--- config.mk ---
export PLATFORM = asap7
export DESIGN_NAME = uart_rx_sampler
export DESIGN_NICKNAME = d
export VERILOG_FILES = /design/src/rtl/uart_rx_sampler.sv
export SDC_FILE = /design/constraint.sdc
export NUM_CORES = 1
export LEC_CHECK = 0
export BUFFER_PORTS_ARGS = -buffer_cell BUFx2_ASAP7_75t_R
export CORE_MARGIN = 0.75
export CORE_UTILIZATION = 42
export CORNER = BC
export CTS_BUF_LIST = BUFx8_ASAP7_75t_R BUFx16f_ASAP7_75t_R
export DETAILED_ROUTE_END_ITERATION = 8
export PLACE_DENSITY = 0.59
export SLEW_MARGIN = 20
export SYNTH_ARGS = -nofsm -noshare
export SYNTH_HDL_FRONTEND = slang
export SYNTH_SLANG_ARGS = --single-unit
--- constraint.sdc ---
# times in ps, capacitances in fF
create_clock -name clk -period 190 [get_ports clk]
set_input_delay 28.5 -clock clk [delete_from_list [all_inputs] [get_ports clk]]
set_output_delay 28.5 -clock clk [all_outputs]
set_load 1 [all_outputs]
--- src/rtl/uart_rx_sampler.sv ---
// UART receive front end: synchronises the RX line, votes three mid-bit samples per bit,
// assembles LSB-first frames and hands bytes out on valid/ready with framing/overrun status.
module uart_rx_sampler #(
    parameter int DataWidth  = 8,
    parameter int Oversample = 16,
    parameter int SyncStages = 2
) (
    input  logic                 clk,
    input  logic                 nReset,
    input  logic                 syncReset,
    input  logic                 rxTick,
    input  logic                 rxIn,
    output logic [DataWidth-1:0] data,
    output logic                 valid,
    input  logic                 ready,
    output logic                 framingError,
    output logic                 overrun,
    input  logic                 clrOverrun,
    output logic                 busy
);

    localparam int TW = $clog2(Oversample);
    localparam int BW = $clog2(DataWidth + 1);
    localparam logic [TW-1:0] MID_M1    = TW'(Oversample / 2 - 1);
    localparam logic [TW-1:0] MID       = TW'(Oversample / 2);
    localparam logic [TW-1:0] MID_P1    = TW'(Oversample / 2 + 1);
    localparam logic [TW-1:0] LAST_TICK = TW'(Oversample - 1);
    localparam logic [BW-1:0] LAST_BIT  = BW'(DataWidth - 1);

    typedef enum logic [1:0] {IDLE, START, DATA, STOP} state_t;

    state_t                 state, state_nxt;
    logic [TW-1:0]          tick_cnt, tick_cnt_nxt;
    logic [BW-1:0]          bit_idx, bit_idx_nxt;
    logic [DataWidth-1:0]   shreg, shreg_nxt;
    logic [1:0]             samp, samp_nxt;
    logic [SyncStages-1:0]  sync_q;
    logic                   rx_s;
    logic                   vote;
    logic                   complete;
    logic                   accept;

    // Synchroniser resets to the idle line level so reset never looks like a start bit.
    always_ff @(posedge clk or negedge nReset) begin
        if (!nReset) begin
            sync_q <= '1;
        end else if (syncReset) begin
            sync_q <= '1;
        end else begin
            sync_q <= {sync_q[SyncStages-2:0], rxIn};
        end
    end

    assign rx_s = sync_q[SyncStages-1];
    // Third sample is the live synchronised line on tick Mid+1.
    assign vote = (samp[0] & samp[1]) | (samp[0] & rx_s) | (samp[1] & rx_s);

    always_ff @(posedge clk or negedge nReset) begin
        if (!nReset) begin
            state    <= IDLE;
            tick_cnt <= '0;
            bit_idx  <= '0;
            shreg    <= '0;
            samp     <= '0;
        end else if (syncReset) begin
            state    <= IDLE;
            tick_cnt <= '0;
            bit_idx  <= '0;
            shreg    <= '0;
            samp     <= '0;
        end else begin
            state    <= state_nxt;
            tick_cnt <= tick_cnt_nxt;
            bit_idx  <= bit_idx_nxt;
            shreg    <= shreg_nxt;
            samp     <= samp_nxt;
        end
    end

    // NOTE: every signal driven here gets a default first, so no path can infer a latch.
    always_comb begin
        state_nxt    = state;
        tick_cnt_nxt = tick_cnt;
        bit_idx_nxt  = bit_idx;
        shreg_nxt    = shreg;
        samp_nxt     = samp;
        complete     = 1'b0;
        if (rxTick) begin
            if (tick_cnt == MID_M1) samp_nxt[0] = rx_s;
            if (tick_cnt == MID)    samp_nxt[1] = rx_s;
            tick_cnt_nxt = tick_cnt + 1'b1;
            unique case (state)
                IDLE: begin
                    tick_cnt_nxt = '0;
                    if (!rx_s) begin
                        state_nxt    = START;
                        tick_cnt_nxt = TW'(1);
                    end
                end
                START: begin
                    if (tick_cnt == MID_P1 && vote) begin
                        state_nxt    = IDLE;
                        tick_cnt_nxt = '0;
                    end else if (tick_cnt == LAST_TICK) begin
                        state_nxt    = DATA;
                        tick_cnt_nxt = '0;
                        bit_idx_nxt  = '0;
                    end
                end
                DATA: begin
                    if (tick_cnt == MID_P1) shreg_nxt = {vote, shreg[DataWidth-1:1]};
                    if (tick_cnt == LAST_TICK) begin
                        tick_cnt_nxt = '0;
                        bit_idx_nxt  = bit_idx + 1'b1;
                        if (bit_idx == LAST_BIT) state_nxt = STOP;
                    end
                end
                STOP: begin
                    // Leave at stop mid so the next start edge has half a bit of slack.
                    if (tick_cnt == MID_P1) begin
                        complete     = 1'b1;
                        state_nxt    = IDLE;
                        tick_cnt_nxt = '0;
                        bit_idx_nxt  = '0;
                    end
                end
                default: state_nxt = IDLE;
            endcase
        end
    end

    assign accept = !valid || ready;
    assign busy   = (state != IDLE);

    // NOTE: sequential state uses non-blocking assignments so all flops update together.
    always_ff @(posedge clk or negedge nReset) begin
        if (!nReset) begin
            data         <= '0;
            valid        <= 1'b0;
            framingError <= 1'b0;
            overrun      <= 1'b0;
        end else if (syncReset) begin
            data         <= '0;
            valid        <= 1'b0;
            framingError <= 1'b0;
            overrun      <= 1'b0;
        end else begin
            if (complete && accept) begin
                data         <= shreg;
                framingError <= !vote;
                valid        <= 1'b1;
            end else if (valid && ready) begin
                valid <= 1'b0;
            end
            if (complete && !accept) begin
                overrun <= 1'b1;
            end else if (clrOverrun) begin
                overrun <= 1'b0;
            end
        end
    end

endmodule

==> results_dict.tcl, run 1 <==
set metrics [dict create \
    status "completed" \
    totalWireLength_um 445 \
    dieArea_um2 86.34 \
    row_count 28 \
    path_clk_slew_ps 11 \
    final_cells 293 \
    min_path_type "input port to flop" \
    drtPass1Iterations 2 \
    via_per_inst 6.044 \
    grt_pass1_wl_um 759 \
    slowest_delay_ps 49 \
    gr-total-overflow 0 \
    crit_buf_inv 1 \
    fillCellCount 320 \
    rsz0062_at_grt "false" \
    pin_count 19 \
    wl_per_cell_um 1.519 \
    ctsLongestPathBuffers 2 \
    cp_data_arrival_time_ps 216 \
    hpwl_um 330.1 \
    min_period_ps 184.8 \
    synth_area_leaders "DFFASRHQNx1 (49%), OA211x2 (5.9%), NAND2x1 (5.8%)" \
    clk_latency_ps 35 \
    grt_max_degree 34 \
    antenna_cells 0 \
    start_util_pct 43.38 \
    path_cells "BUFx3 -> OR4x1 -> OR4x1 -> AND4x2 -> AO21x1 -> AO22x2" \
    finalSetupTns_ps 0 \
    grt_pass1_vias 1668 \
    leakage_nw 15.04 \
    maxCapViolCount 0 \
    multiInputGateArea_um2 10.26 \
    cts_setup_buffers 0 \
    slew_violations 0 \
    cp.required_ps 221 \
    die_w_um 9.292 \
    root_buffer "BUFx8" \
    drtAntennaViolNets 0 \
    start_kind "flop" \
    crit_family "simple AND/OR/NAND/NOR gates" \
    ys.flop_type "DFFASRHQNx1" \
    yosysSeqAreaShare_pct 49.06 \
    grt.total_usage_pct 6.827 \
    drc_errors 0 \
    port_buffers 18 \
    ys_types 31 \
    pre_cts_slack_ps 9.022 \
    finalHoldViolCount 0 \
    cts_tree "done" \
    yosysTopAreaCell "DFFASRHQNx1" \
    setup_slack_ps 5.175 \
    ys_ff_latch 33 \
    syn_to_final_growth_pct 21.44 \
    htreeDepth 2 \
    worst_pin_slew_ps 108.9 \
    relSlewSlack_pct 65.96 \
    power.density_mw_per_mm2 13070 \
    path_max_fanout 4 \
    vias 1771 \
    synth_most_common_cell "DFFASRHQNx1" \
    min_period_over_period_pct 97.28 \
    nets 245 \
    core_area_um2 58.79 \
    finalSetupViolations 0 \
    yosysWarningCount 1 \
    cts_sinks 33 \
    regArea_um2 12.51 \
    clock.fmax_mhz 5411 \
    async_reset_ff_share_pct 100.0 \
    cts_buffers 5 \
    cp_slowest_cell "DFFASRHQNx1" \
    cts_hold_buf 0 \
    ir_drop_uv 4174 \
    place_congestion 0.5122 \
    path_class "flop to flop" \
    final_layout_size_suffix_gt1_share_pct 31.65 \
    dp_cells 287 \
    placement.cell_area_um2 30.03 \
    netlist_top_cells_count "DFFASRHQNx1 (33), INVx1 (31), NAND2x1 (17)" \
    synth_top_area_share_pct 49.06 \
    fin_skew_ps 1.771 \
    cts_resized 0 \
    syn_avg_cell_area_um2 0.1441 \
    syn_area_um2 25.50 \
    syn_inst 177 \
    path_common_cell "OR4x1" \
    fin_area_um2 30.97 \
    drtIter0Drc 37 \
    die_h_um 9.292 \
    worstSetupEndpointType "flop" \
]
-- cells in the final DEF, fill, tap and decap left out, types with 7 or more instances in the layout --
cell type    count
AND3x1           7
AO21x1           9
BUFx2           18
BUFx3           15
DFFASRHQNx1     33
INVx1           31
NAND2x1         17
NOR2x1           8
OA211x2         13
OAI22x1         10
TIEHIx1         33
-- cells by family (layout without fill, tap and decap cells) --
kind of cell,Yosys count,count (layout),synth area share (%)
and+or+nand+nor,54,54,19.38
AOI/OAI and AO/OA,44,44,20.35
buffers and inverters,44,72,10.52
DFF,33,33,49.06
adders and majority gates,1,1,0.5146
other,1,33,0.1715
-- through the flow --
stage	utilization, %	total power [mW]	hold WS (ps)
final	52.68	0.4048	5.868
after CTS	52.68	0.4091	6.067
after detailed placement	51.09	0.2009	33.93
after global routing	52.68	0.4195	5.620
after floorplan	-	0.1884	2.708
after global placement	51.09	0.2006	33.41
-- flip-flops by register name, summed over array words and instances (netlist names) --
signal	cells
shreg	8
framingError	1
samp	2
valid	1
sync_q	2
tick_cnt	4
state	2
bit_idx	4
overrun	1
data	8
-- report_power, final --
part / internal (mW) / switching (mW) / total [mW] / leakage, nW
registers: 0.150 / 0.00167 / 0.152 / 3.34
clock network: 0.121 / 0.0861 / 0.207 / 0.794
logic: 0.0159 / 0.0300 / 0.0460 / 10.9
-- path summary, 6_finish.rpt --
check | start | end | slack (ps) | cells after the start
max | tick_cnt[3] | bit_idx[3] | 5 | 6
min | rxIn | sync_q[0] | 6 | 2
max reg2reg | tick_cnt[3] | bit_idx[3] | 5 | 6
min reg2reg | sync_q[0] | sync_q[1] | 34 | 1
max in group asynchronous | nReset | sync_q[0] | 135 | 1
min in group asynchronous | nReset | overrun | 11 | 1
-- routing by layer --
| metal | routed length (um) | part of all wire, % | GRT usage, % | vias up |
|---|---|---|---|---|
| M1 | - | - | - | 679 |
| M2 | 172 | 39 | 14.88 | 1009 |
| M3 | 226 | 51 | 13.61 | 67 |
| M4 | 29 | 6.5 | 2.206 | 16 |
| M5 | 16 | 3.6 | 2.654 | 0 |
| M6 | 0 | 0 | 0 | 0 |
| M7 | 0 | 0 | 0 | - |
-- area by class of cell --
cell class	instances	share of cell area, %
Sequential cell	33	40.40
Multi-Input combinational cell	99	33.14
Timing Repair Buffer	34	8.945
Tap cell	56	5.273
Tie cell	33	4.661
Inverter	32	4.567
Clock buffer	5	2.825
Clock inverter	1	0.1883
Power figures use the tool's default switching activity.
==> run 2: changes to the inputs <==
Settings changed: ABC_AREA from default to 1, PLACE_DENSITY 0.59 to 0.58.
==> results_dict.tcl, run 2 <==
set metrics [dict create \
    synth_top_area_share_pct 43.55 \
    rsz0062_at_grt "true" \
    final_layout_size_suffix_gt1_share_pct 26.22 \
    die_h_um 9.769 \
    ys.flop_type "DFFASRHQNx1" \
    path_class "flop to flop" \
    cts_buffers 5 \
    via_per_inst 5.610 \
    port_buffers 18 \
    cts_hold_buf 0 \
    root_buffer "BUFx8" \
    hpwl_um 369.9 \
    power.density_mw_per_mm2 19010 \
    top_regs "data x8, shreg x8" \
    min_period_over_period_pct 99.14 \
    final_cell_mix "DFFASRHQNx1 (33), TIEHIx1 (33), INVx1 (30), NAND2x1 (26), NOR2x1 (24)" \
    antenna_cells 0 \
    min_path_type "input port to async pin" \
    leakage_nw 18.72 \
    min_period_ps 188.4 \
    row_count 30 \
    vias 1941 \
    r2r_setup_slack_ps 2 \
    grt_pass1_wl_um 818 \
    drtAntennaViolNets 0 \
    place_congestion 0.5253 \
    finalHoldViolCount 0 \
    final_cells 346 \
    slew_violations 0 \
    grt_pass1_vias 1872 \
    wl_per_cell_um 1.364 \
    totalWireLength_um 472 \
    ys_ff_latch 33 \
    grt_max_degree 26 \
    drc_errors 0 \
    dieArea_um2 95.43 \
    postLayoutCoreUtil_pct 54.38 \
    syn_area_um2 28.72 \
    syn_to_final_growth_pct 26.70 \
    ir_drop_uv 5870 \
    core_area_um2 66.92 \
    wl_m3_um 248 \
    drtPass1Iterations 2 \
    fin_skew_ps 2.389 \
    fillCellCount 387 \
    ctsLongestPathBuffers 2 \
    grt.total_usage_pct 6.630 \
    clock.fmax_mhz 5309 \
    syn_inst 210 \
    pin_count 19 \
    synth_area_leaders "DFFASRHQNx1 (44%), OAI21x1 (9.3%), NAND2x1 (8.2%)" \
    placement.cell_area_um2 34.35 \
    maxCapViolCount 0 \
    yosysSeqAreaShare_pct 43.55 \
    start_util_pct 42.92 \
    clk_latency_ps 36 \
    cp.required_ps 212 \
    cp_data_arrival_time_ps 210 \
    gr-total-overflow 0 \
    m4_length_um 26 \
    syn_avg_cell_area_um2 0.1368 \
    ys_types 25 \
    fin_area_um2 36.39 \
    yosysTopAreaCell "DFFASRHQNx1" \
    synth_most_common_cell "DFFASRHQNx1" \
    finalSetupViolations 0 \
    htreeDepth 2 \
    path_max_fanout 4 \
    path_clk_slew_ps 12 \
    wl_m2_um 185 \
    netlist_top_cells_count "DFFASRHQNx1 (33), INVx1 (31), NAND2x1 (27)" \
    yosysWarningCount 1 \
    cts_tree "done" \
    drtIter0Drc 23 \
    async_reset_ff_share_pct 100.0 \
    status "completed" \
    dp_cells 332 \
    relSlewSlack_pct 72.87 \
    nets 292 \
    worst_pin_slew_ps 86.82 \
    worstSetupEndpointType "flop" \
    cts_sinks 33 \
    start_kind "flop" \
    die_w_um 9.769 \
]
-- run 2: cell count changes after synthesis, moves of 4 or more --
cell     before  now
NAND2x1      17   27
OA211x2      13    1
NAND3x1       0    6
OAI22x1      10    0
AOI21x1       1    9
AND3x1        7   11
NOR2x1        8   26
OAI21x1       0   23
-- run 2: cell type report --
type                       instances  area (um^2)  share of cell area (%)
sequential                        33        12.51                   34.37
timing repair buffer              41        3.499                   9.615
tie                               33        1.443                   3.966
tap                               60        1.750                   4.808
clock buffer                       7        1.225                   3.365
multi-input combinational        138        14.41                   39.58
inverter                          33        1.502                   4.127
clock inverter                     1      0.05832                  0.1603
-- run 2: worst max-delay path, cell delays in order, from the launching register on --
cell         delay, ps
DFFASRHQNx1         53
BUFx3               21
NOR2x2               9
NAND3x1             16
BUFx3               17
NAND3x1              7
NOR2x1              15
BUFx3               16
OAI21x1              7
NAND2x1              9
-- run 2: worst paths after layout --
kind	from	to	depth (start not counted)
min in group clk	rxIn	sync_q[0]	2
worst max register to register	tick_cnt[0]	state[1]	9
worst max-delay path	tick_cnt[0]	state[1]	9
worst min register to register	sync_q[0]	sync_q[1]	1
worst min-delay path	nReset	bit_idx[1]	1
max in group asynchronous	nReset	data[1]	2
-- run 2: what timing repair did --
item | CTS | global route
pin swaps | 2 | 8
gates resized for setup | 0 | 3
setup endpoints to repair | 2 | 9
setup buffers | 4 | 2
gates cloned | 0 | 0
-- run 2: kinds of logic after synthesis --
group | Yosys count | synth area share (%)
DFF | 33 | 43.55
other | 1 | 0.1523
AOI/OAI and AO/OA | 49 | 18.53
xor gates and xnor gates | 2 | 1.117
and+or+nand+nor | 86 | 29.24
buffers and inverters | 38 | 6.954
adders and majority gates | 1 | 0.4569
-- run 2: metal layers --
metal	vias up	track usage, %	share of wire, %
M5	0	2.235	2.3
M3	56	13.95	53
M6	0	0	0
M2	1087	13.94	39
M1	784	-	-
M4	14	2.138	5.5
M7	-	0	0
-- run 2: through the flow --
step / hold slack (ps) / total power [mW] / worst slack, ps / TNS, ps
floorplan: 2.708 / 0.3703 / -6.543 / -48.50
global placement: 33.34 / 0.4165 / 3.396 / 0
detailed placement: 33.69 / 0.4163 / 1.634 / 0
CTS: 4.890 / 0.6874 / 0.6199 / 0
global route: 4.310 / 0.7158 / -2.888 / -5.434
finish: 3.773 / 0.6916 / 1.640 / 0
-- run 2: power by group --
| group | switching [mW] | total [mW] | internal, mW |
|---|---|---|---|
| sequential | 0.0151 | 0.188 | 0.173 |
| clock | 0.0947 | 0.262 | 0.167 |
| combinational | 0.146 | 0.242 | 0.0955 |
==> run 3: changes to the inputs <==
Settings changed: CORE_UTILIZATION 42 to 39, PLACE_DENSITY 0.58 to 0.55, TNS_END_PERCENT from default to 10.
==> results_dict.tcl, run 3 (synthesis gave the netlist of run 2 again) <==
set metrics [dict create \
    drtAntennaViolNets 0 \
    final_layout_size_suffix_gt1_share_pct 23.84 \
    via_per_inst 5.534 \
    relSlewSlack_pct 65.15 \
    crit_family "simple AND/OR/NAND/NOR gates" \
    grt.total_usage_pct 6.137 \
    finalSetupViolations 0 \
    place_congestion 0.5452 \
    path_clk_slew_ps 12 \
    cts_tree "done" \
    postLayoutCoreUtil_pct 49.94 \
    pin_count 19 \
    cts_resized 0 \
    antenna_cells 0 \
    start_util_pct 40.22 \
    path_class "flop to flop" \
    nets 287 \
    top_regs "data x8, shreg x8" \
    pre_cts_slack_ps 9.568 \
    multiInputGateArea_um2 14.23 \
    die_h_um 10.08 \
    worst_pin_slew_ps 111.5 \
    power.density_mw_per_mm2 18540 \
    drc_errors 0 \
    grt_max_degree 34 \
    fin_skew_ps 2.222 \
    syn_to_final_growth_pct 24.16 \
    port_buffers 18 \
    dieArea_um2 101.6 \
    fillCellCount 429 \
    core_area_um2 71.41 \
    finalSetupTns_ps 0 \
    cts_buffers 5 \
    maxCapViolCount 0 \
    die_w_um 10.08 \
    min_period_ps 182.9 \
    setup_slack_ps 7.073 \
    regArea_um2 12.51 \
    grt_pass1_vias 1708 \
    rr_startpoint "tick_cnt[2]" \
    cp.required_ps 221 \
    path_cells "INVx2 -> NOR2x2 -> NAND2x2 -> NOR2x2 -> NAND2x2 -> OAI21x1 -> BUFx6f -> NAND2x1 -> OAI21x1" \
    slowest_delay_ps 46 \
    leakage_nw 17.88 \
    hold_start "rxIn" \
    cp_data_arrival_time_ps 213 \
    drtIter0Drc 48 \
    rsz0062_at_grt "true" \
    status "completed" \
    clock.fmax_mhz 5467 \
    clk_latency_ps 36 \
    min_path_type "input port to flop" \
    htreeDepth 2 \
    wl_per_cell_um 1.382 \
    slew_violations 0 \
    drtPass1Iterations 3 \
    cp-startpoint "tick_cnt[2]" \
    ctsLongestPathBuffers 2 \
    cp_slowest_cell "DFFASRHQNx1" \
    hpwl_um 360.4 \
    cts_sinks 33 \
    ir_drop_uv 5311 \
    min_period_over_period_pct 96.28 \
    crit_buf_inv 2 \
    power.total_mw 0.6612 \
    final_cell_mix "DFFASRHQNx1 (33), TIEHIx1 (33), INVx1 (31), NAND2x1 (27), NOR2x1 (25)" \
    worstSetupEndpointType "flop" \
    finalHoldViolCount 0 \
    path_max_fanout 14 \
    start_kind "flop" \
    gr-total-overflow 0 \
    row_count 31 \
    grt_pass1_wl_um 787 \
    vias 1898 \
    root_buffer "BUFx8" \
    totalWireLength_um 474 \
]
==> run 3: cell types whose count changed in the layout (fill, tap and decap cells not counted), sizes merged <==
| cell | before | now |
|---|---|---|
| BUF | 48 | 42 |
| INV | 34 | 35 |
==> run 3: power breakdown <==
part / leakage [nW] / internal, mW / switching, mW / total [mW]
Clock: 0.978 / 0.146 / 0.0965 / 0.243
Sequential: 3.36 / 0.173 / 0.0153 / 0.188
Combinational: 13.5 / 0.0888 / 0.142 / 0.231
Total: 17.9 / 0.408 / 0.253 / 0.661
==> run 3: area by class of cell <==
class                   count  share of cell area [%]
clock inverters             2                  0.3271
repair buffers             36                   8.422
tie cells                  33                   4.047
well taps                  62                   5.069
clock buffers               6                   2.944
multi-input cells         138                   39.90
inverters                  33                   4.211
flip-flops and latches     33                   35.08
==> run 3: path summary, 6_finish.rpt <==
kind | to | cells past startpoint | slack [ps]
setup / recovery | data[1] | 9 | 7
hold / removal | sync_q[0] | 2 | 5
setup reg to reg | data[1] | 9 | 7
hold reg to reg | sync_q[1] | 1 | 34
max in group asynchronous | sync_q[1] | 1 | 131
min in group asynchronous | tick_cnt[2] | 1 | 10
==> run 3: timing repair <==
item | 4_1_cts | 5_1_grt
hold endpoints to repair | 0 | 0
setup endpoints to repair | 0 | 3
setup buffers | 0 | 3
hold buffers | 0 | 0
==> run 3: per-layer routing <==
| metal | share of wire, % | vias to the layer above | track usage (%) | wire length, um |
|---|---|---|---|---|
| M1 | - | 774 | - | - |
| M2 | 48 | 1065 | 15.50 | 226 |
| M3 | 45 | 46 | 11.11 | 212 |
| M4 | 5.3 | 13 | 1.949 | 25 |
| M5 | 2.1 | 0 | 1.651 | 10 |
| M6 | 0 | 0 | 0 | 0 |
| M7 | 0 | - | 0 | 0 |
==> run 3: metrics by stage <==
step,area (um^2),hold slack (ps),instances
final,35.66,4.859,343
after global routing,35.66,4.367,343
after CTS,35.40,5.335,340
after detailed placement,34.23,33.74,332
after global placement,34.23,33.65,332
after floorplan,30.20,2.708,242
==> run 3: worst register-to-register path, delay by kind of cell, from the launching register on <==
| kind | cells | stage delay [ps] |
|---|---|---|
| AOI/OAI and AO/OA | 2 | 23 |
| and+or+nand+nor | 5 | 74 |
| buffers and inverters | 2 | 35 |
| DFF | 1 | 46 |
